==> config.mk <==
export PLATFORM = ihp-sg13g2
export DESIGN_NAME = hazard_scheduler
export DESIGN_NICKNAME = d
export VERILOG_FILES = /design/src/rtl/game_pkg.sv /design/src/rtl/lfsr16.sv /design/src/rtl/hazard_scheduler.sv
export SDC_FILE = /design/constraint.sdc
export NUM_CORES = 1
export LEC_CHECK = 0
export BUFFER_PORTS_ARGS = -buffer_cell sg13g2_buf_2
export CAP_MARGIN = 10
export CORE_MARGIN = 24
export CORE_UTILIZATION = 52
export DETAILED_ROUTE_END_ITERATION = 12
export PLACE_DENSITY_LB_ADDON = 0.2
export SLEW_MARGIN = 20
export SYNTH_ARGS = -nofsm -noshare
export SYNTH_HDL_FRONTEND = slang
export SYNTH_SLANG_ARGS = --single-unit
==> constraint.sdc <==
create_clock -name clk -period 7.2 [get_ports clk]
set_clock_uncertainty 0.1 [all_clocks]
set_input_delay 2.16 -clock clk [delete_from_list [all_inputs] [get_ports clk]]
set_output_delay 2.16 -clock clk [all_outputs]
set_load 0.05 [all_outputs]
==> src/rtl/game_pkg.sv <==
// rtl/game_pkg.sv - shared game constants, state encodings and grid cell helpers
package game_pkg;

   localparam logic [1:0] INIT   = 2'b00;
   localparam logic [1:0] PLAY   = 2'b01;
   localparam logic [1:0] FINISH = 2'b10;

   localparam logic [1:0] LIFE_MAX  = 2'd3;
   localparam logic [3:0] SCORE_MAX = 4'd5;
   localparam int         NUM_BOXES = 9;

   typedef enum logic [1:0] {
      G_INIT   = INIT,
      G_PLAY   = PLAY,
      G_FINISH = FINISH
   } game_fsm_e;

   typedef enum logic [1:0] {
      H_IDLE = 2'd0,
      H_WARN = 2'd1,
      H_FIRE = 2'd2
   } haz_phase_e;

   // Folds a random nibble onto the 3x3 grid; 9..15 wrap to 0..6.
   function automatic logic [3:0] nib_to_cell(input logic [3:0] n);
      return (n < 4'd9) ? n : n - 4'd9;
   endfunction

   function automatic logic [NUM_BOXES-1:0] cell_onehot(input logic [3:0] c);
      logic [NUM_BOXES-1:0] v;
      v = '0;
      for (int i = 0; i < NUM_BOXES; i++) begin
         if (c == 4'(i)) begin
            v[i] = 1'b1;
         end
      end
      return v;
   endfunction

   function automatic logic [3:0] cell_next(input logic [3:0] c);
      return (c == 4'(NUM_BOXES - 1)) ? 4'd0 : c + 4'd1;
   endfunction

endpackage

==> src/rtl/lfsr16.sv <==
// rtl/lfsr16.sv - free-running 16-bit Fibonacci LFSR, taps 16,14,13,11
module lfsr16 #(
   parameter logic [15:0] SEED = 16'hACE1
) (
   input  logic        clk,
   input  logic        rst,
   output logic [15:0] q
);

   logic [15:0] r_q;
   logic        w_fb;

   assign w_fb = r_q[15] ^ r_q[13] ^ r_q[12] ^ r_q[10];

   always_ff @(posedge clk or posedge rst) begin
      if (rst) begin
         r_q <= SEED;
      end else begin
         r_q <= {r_q[14:0], w_fb};
      end
   end

   assign q = r_q;

endmodule

==> src/rtl/hazard_scheduler.sv <==
// rtl/hazard_scheduler.sv - game FSM, tick divider, hazard/gold scheduling and life/score keeping
module hazard_scheduler
   import game_pkg::*;
#(
   parameter int unsigned TICK_DIV   = 25_000_000,
   parameter int unsigned WARN_TICKS = 2,
   parameter int unsigned FIRE_TICKS = 2,
   parameter int unsigned GOLD_TICKS = 3,
   parameter logic [15:0] LFSR_SEED  = 16'hACE1
) (
   input  logic       clk,
   input  logic       rst,
   input  logic       start,
   input  logic [8:0] box,
   output logic [1:0] game_state,
   output logic [8:0] warning_state,
   output logic [8:0] fire_state,
   output logic [8:0] gold_state,
   output logic [1:0] life,
   output logic [3:0] score
);

   localparam int unsigned CNT_W  = (TICK_DIV > 2) ? $clog2(TICK_DIV) : 1;
   localparam int unsigned HC_MAX = (WARN_TICKS > FIRE_TICKS) ? WARN_TICKS : FIRE_TICKS;
   localparam int unsigned HC_W   = $clog2(HC_MAX + 1);
   localparam int unsigned GC_W   = $clog2(GOLD_TICKS + 1);

   localparam logic [CNT_W-1:0] TICK_LAST = CNT_W'(TICK_DIV - 1);
   localparam logic [HC_W-1:0]  WARN_LAST = HC_W'(WARN_TICKS - 1);
   localparam logic [HC_W-1:0]  FIRE_LAST = HC_W'(FIRE_TICKS - 1);
   localparam logic [GC_W-1:0]  GOLD_LAST = GC_W'(GOLD_TICKS - 1);

   game_fsm_e        r_state;
   logic [1:0]       r_life;
   logic [3:0]       r_score;
   logic [CNT_W-1:0] r_tick_cnt;

   haz_phase_e       r_hphase;
   logic [HC_W-1:0]  r_hcnt;
   logic [3:0]       r_hcell;
   logic [8:0]       r_warn;
   logic [8:0]       r_fire;
   logic             r_hit_done;

   logic [8:0]       r_gold;
   logic [GC_W-1:0]  r_gcnt;

   logic [15:0]      w_lfsr;
   logic [7:0]       w_unused_lfsr;
   logic             w_play;
   logic             w_tick;
   logic [3:0]       w_new_hcell;
   logic [3:0]       w_haz_cell;
   logic [3:0]       w_gold_raw;
   logic [3:0]       w_gold_cell;
   logic             w_hit;
   logic             w_collect;
   logic [1:0]       w_life_nxt;
   logic [3:0]       w_score_nxt;
   logic             w_end;

   lfsr16 #(
      .SEED (LFSR_SEED)
   ) u_lfsr (
      .clk (clk),
      .rst (rst),
      .q   (w_lfsr)
   );

   assign w_unused_lfsr = w_lfsr[15:8];

   assign w_play = (r_state == G_PLAY);
   assign w_tick = w_play && (r_tick_cnt == TICK_LAST);

   // In H_IDLE the cell about to be latched on this tick is the one gold must avoid.
   assign w_new_hcell = nib_to_cell(w_lfsr[3:0]);
   assign w_haz_cell  = (r_hphase == H_IDLE) ? w_new_hcell : r_hcell;
   assign w_gold_raw  = nib_to_cell(w_lfsr[7:4]);
   assign w_gold_cell = (w_gold_raw == w_haz_cell) ? cell_next(w_gold_raw) : w_gold_raw;

   assign w_hit      = w_play && ((box & r_fire) != 9'd0) && !r_hit_done;
   assign w_collect  = w_play && ((box & r_gold) != 9'd0);

   assign w_life_nxt  = (w_hit && (r_life != 2'd0)) ? r_life - 2'd1 : r_life;
   assign w_score_nxt = (w_collect && (r_score < SCORE_MAX)) ? r_score + 4'd1 : r_score;
   assign w_end       = w_play && ((w_life_nxt == 2'd0) || (w_score_nxt == SCORE_MAX));

   always_ff @(posedge clk or posedge rst) begin
      if (rst) begin
         r_state    <= G_INIT;
         r_life     <= LIFE_MAX;
         r_score    <= 4'd0;
         r_tick_cnt <= '0;
      end else begin
         case (r_state)
            G_INIT: begin
               r_tick_cnt <= '0;
               if (start) begin
                  r_state <= G_PLAY;
                  r_life  <= LIFE_MAX;
                  r_score <= 4'd0;
               end
            end
            G_PLAY: begin
               r_life  <= w_life_nxt;
               r_score <= w_score_nxt;
               if (w_end) begin
                  r_state    <= G_FINISH;
                  r_tick_cnt <= '0;
               end else if (r_tick_cnt == TICK_LAST) begin
                  r_tick_cnt <= '0;
               end else begin
                  r_tick_cnt <= r_tick_cnt + CNT_W'(1);
               end
            end
            G_FINISH: begin
               r_tick_cnt <= '0;
               if (start) begin
                  r_state <= G_INIT;
               end
            end
            default: begin
               r_state    <= G_INIT;
               r_tick_cnt <= '0;
            end
         endcase
      end
   end

   always_ff @(posedge clk or posedge rst) begin
      if (rst) begin
         r_hphase   <= H_IDLE;
         r_hcnt     <= '0;
         r_hcell    <= 4'd0;
         r_warn     <= 9'd0;
         r_fire     <= 9'd0;
         r_hit_done <= 1'b0;
      end else if (!w_play || w_end) begin
         r_hphase   <= H_IDLE;
         r_hcnt     <= '0;
         r_warn     <= 9'd0;
         r_fire     <= 9'd0;
         r_hit_done <= 1'b0;
      end else begin
         if (w_hit) begin
            r_hit_done <= 1'b1;
         end
         if (w_tick) begin
            case (r_hphase)
               H_IDLE: begin
                  r_hcell  <= w_new_hcell;
                  r_warn   <= cell_onehot(w_new_hcell);
                  r_hcnt   <= '0;
                  r_hphase <= H_WARN;
               end
               H_WARN: begin
                  if (r_hcnt == WARN_LAST) begin
                     r_fire     <= r_warn;
                     r_warn     <= 9'd0;
                     r_hit_done <= 1'b0;
                     r_hcnt     <= '0;
                     r_hphase   <= H_FIRE;
                  end else begin
                     r_hcnt <= r_hcnt + HC_W'(1);
                  end
               end
               H_FIRE: begin
                  if (r_hcnt == FIRE_LAST) begin
                     r_fire   <= 9'd0;
                     r_hcnt   <= '0;
                     r_hphase <= H_IDLE;
                  end else begin
                     r_hcnt <= r_hcnt + HC_W'(1);
                  end
               end
               default: begin
                  r_hphase <= H_IDLE;
                  r_hcnt   <= '0;
               end
            endcase
         end
      end
   end

   // Collection wins over a same-edge expiry; a fresh spawn waits for the next tick.
   always_ff @(posedge clk or posedge rst) begin
      if (rst) begin
         r_gold <= 9'd0;
         r_gcnt <= '0;
      end else if (!w_play || w_end) begin
         r_gold <= 9'd0;
         r_gcnt <= '0;
      end else if (w_collect) begin
         r_gold <= 9'd0;
         r_gcnt <= '0;
      end else if (w_tick) begin
         if (r_gold == 9'd0) begin
            r_gold <= cell_onehot(w_gold_cell);
            r_gcnt <= '0;
         end else if (r_gcnt == GOLD_LAST) begin
            r_gold <= 9'd0;
            r_gcnt <= '0;
         end else begin
            r_gcnt <= r_gcnt + GC_W'(1);
         end
      end
   end

   assign game_state    = r_state;
   assign warning_state = r_warn;
   assign fire_state    = r_fire;
   assign gold_state    = r_gold;
   assign life          = r_life;
   assign score         = r_score;

endmodule

==> flow_metrics.py <==
metrics = {
    "global_route": {
        "first_global_vias": 3400,
        "grt_pass1_wl_um": 21200,
        "grtUsagemetal2_pct": 15.2,
        "gr-usage-metal4_pct": 0,
        "antenna_found_initial": 0,
        "grt_max_degree": 17,
        "use_metal3_pct": 10.6,
        "grt_usage_pct": 6.31,
        "busiest_layer": "Metal2",
        "overflow": 0,
    },
    "floorplan": {
        "io_pins": 47,
        "nWellTaps": 0,
        "die_area_um2": 29200,
        "core-area_um2": 14300,
        "rows": 31,
        "die_h_um": 171,
        "initial_core_util_pct": 54.7,
        "die_w_um": 171,
    },
    "cells_and_area": {
        "nets": 540,
        "syn2layout_area_growth_pct": 9.81,
        "antennaDiodeCount": 0,
        "drive_gt1_share_pct": 13.3,
    },
    "timing": {
        "setup_tns_ns": 0,
        "max_freq_mhz": 291,
        "rsz0062_at_grt": "no",
        "period_minus_slack_ns": 3.44,
        "slew_violations": 0,
        "fin_crit_sh_pct": 47.8,
        "max_slew_margin_pct": 84.8,
        "drv_fanout": 1,
        "finalHoldViolCount": 0,
        "setup_violations": 0,
        "worst_pin_slew_ns": 0.380,
    },
    "clocking": {
        "clkLatencyLatePin_ns": 0.34,
        "cts_resized": 0,
        "cts_setup_buffers": 0,
        "clock_path_buffers": 2,
        "cts-buffers-inserted": 17,
        "clkTransAtPathRegs_ns": 0.03,
        "clock_sinks": 87,
        "cts_tree": "built",
        "htreeDepth": 4,
        "cts-root-buf": "buf_4",
        "hold_buffers": 0,
    },
    "placed_design": {
        "place_congestion": 0.586,
        "port_buffers": 46,
        "hpwlAfterDp_um": 10200,
    },
    "power_and_ir_drop": {
        "total_power_mw": 1.29,
        "peakVddDrop_uv": 2540,
        "power_density_nw_per_um2": 150,
        "power.leakage_nw": 405,
    },
    "drt": {
        "wl_per_cell_um": 24.4,
        "detail_route.wirelength_um": 13100,
        "ant_nets": 0,
        "dr.pass1.iters": 4,
        "wl_metal4_um": 235,
        "viasPerCell": 6.23,
        "drc": 0,
        "wl_metal3_um": 6450,
        "wl_metal2_um": 6400,
        "first_iter_violations": 204,
        "via_count": 3332,
    },
    "synthesis": {
        "synthFlopType": "dfrbpq_1",
        "yosysTopAreaCell": "dfrbpq_1",
        "avgSynthCellArea_um2": 17.0,
        "netlist_area_um2": 7840,
        "ys_warn_count": 1,
        "synth_cell_types": 36,
        "synth.top_cell.area_share_pct": 54.4,
        "synth_area_leaders": "dfrbpq_1 54%, nand2_1 5.8%, o21ai_1 3.8%, nor2_1 3.6%, a21oi_1 3.4%",
        "synthCells": 461,
        "syn_nets": 473,
        "ys_ff_latch": 87,
        "yosysSeqAreaShare_pct": 54.4,
    },
    "job": {
        "cap_violations": 0,
    },
    "worst_setup_path": {
        "crit_required_ns": 7.31,
        "critPathKind": "input pin to flop",
        "r2r_setup_slack_ns": 5.20,
        "cp-start-kind": "input pin",
        "arrival_ns": 3.55,
        "path_max_fanout": 8,
        "cp-end-kind": "flop",
    },
    "status": {
        "violations": "max-fanout violations",
        "status": "finished, violations left",
    },
    "worst_hold_path": {
        "hold_class": "flop to flop",
    },
}
cell type report:
| class | count | area (um2) |
|---|---|---|
| multi-input cells | 324 | 3160 |
| flip-flops and latches | 87 | 4260 |
| inverters | 28 | 152 |
| fillers | 737 | 5730 |
| clock inverters | 9 | 49.0 |
| clock buffers | 17 | 392 |
| repair buffers | 70 | 591 |
cell usage after synthesis, types with 16 or more instances:
cell type,count
xor2_1,16
and2_1,16
inv_1,28
o21ai_1,33
nor2_1,39
nand2_1,63
a21oi_1,29
buf_1,16
dfrbpq_1,87
nand3_1,16
layer usage:
metal / part of all wire, % / vias up
Metal5: 0 / -
Metal4: 1.8 / 0
Metal3: 49 / 44
Metal2: 49 / 1525
Metal1: - / 1763
cell usage in the layout (no fill, tap or decap), types with 8 or more instances in the layout:
master    netlist  final
a21o_1          8      8
nor2_1         39     39
a21oi_1        29     29
buf_8           1     16
dfrbpq_1       87     87
nand3_1        16     16
nor2b_1         9      9
nand2_1        63     63
a22oi_1        13     13
inv_1          28     37
xnor2_1        13     13
buf_2           2     46
buf_1          16     24
and2_1         16     16
nand4_1        13     13
o21ai_1        33     33
xor2_1         16     16
nor3_1         13     13
through the flow:
step	hold WS, ns	cell area (um2)	worst slack, ns	cells	utilization, %
6_report	0.0991	8610	3.76	535	60.0
5_1_grt	0.104	8610	3.61	535	60.0
4_1_cts	0.102	8610	3.78	535	60.0
3_5_place_dp	0.0899	8170	3.42	509	57.0
3_3_place_gp	0.0931	8170	3.46	509	57.0
2_1_floorplan	0.0836	7840	3.23	461	-
cell families (layout without fill, tap and decap cells):
| family | count (synthesis) | count (layout) | synth area share (%) |
|---|---|---|---|
| xor gates and xnor gates | 29 | 29 | 5.37 |
| and+or+nand+nor | 204 | 204 | 22.9 |
| DFF | 87 | 87 | 54.4 |
| muxes | 7 | 7 | 1.64 |
| AOI/OAI and AO/OA | 84 | 84 | 10.5 |
| buffers and inverters | 50 | 124 | 5.30 |
state kept, by name, summed over array words and instances (netlist names), 4 cells and up:
register / cells
u_lfsr.q: 16
fire_state: 9
score: 4
r_hcell: 4
r_tick_cnt: 25
warning_state: 9
gold_state: 9
power by group:
part	internal, mW	switching, mW
Combinational	0.0796	0.184
Sequential	0.707	0.0311
Clock	0.171	0.121
path summary, 6_finish.rpt:
path                       cells after the start                     from                        end
max                                           10                   box[3]   r_tick_cnt[11]$_DFF_PP0_
min                                            0    u_lfsr.q[8]$_DFF_PP0_      u_lfsr.q[9]$_DFF_PP0_
max reg2reg                                    8  r_tick_cnt[0]$_DFF_PP0_  gold_state[0]$_DFFE_PP0P_
min reg2reg                                    0    u_lfsr.q[8]$_DFF_PP0_      u_lfsr.q[9]$_DFF_PP0_
max in group asynchronous                      5                      rst        life[1]$_DFFE_PP1P_
min in group asynchronous                      2                      rst     u_lfsr.q[13]$_DFF_PP1_
critical path: stages:
cell     delay, ns
buf_2         0.06
a22oi_1       0.11
nand3_1       0.15
nor3_1        0.13
o21ai_1       0.19
buf_1         0.17
buf_1         0.14
or2_1         0.18
buf_1         0.17
nor2_1        0.08
(Power assumes the default switching activity.)
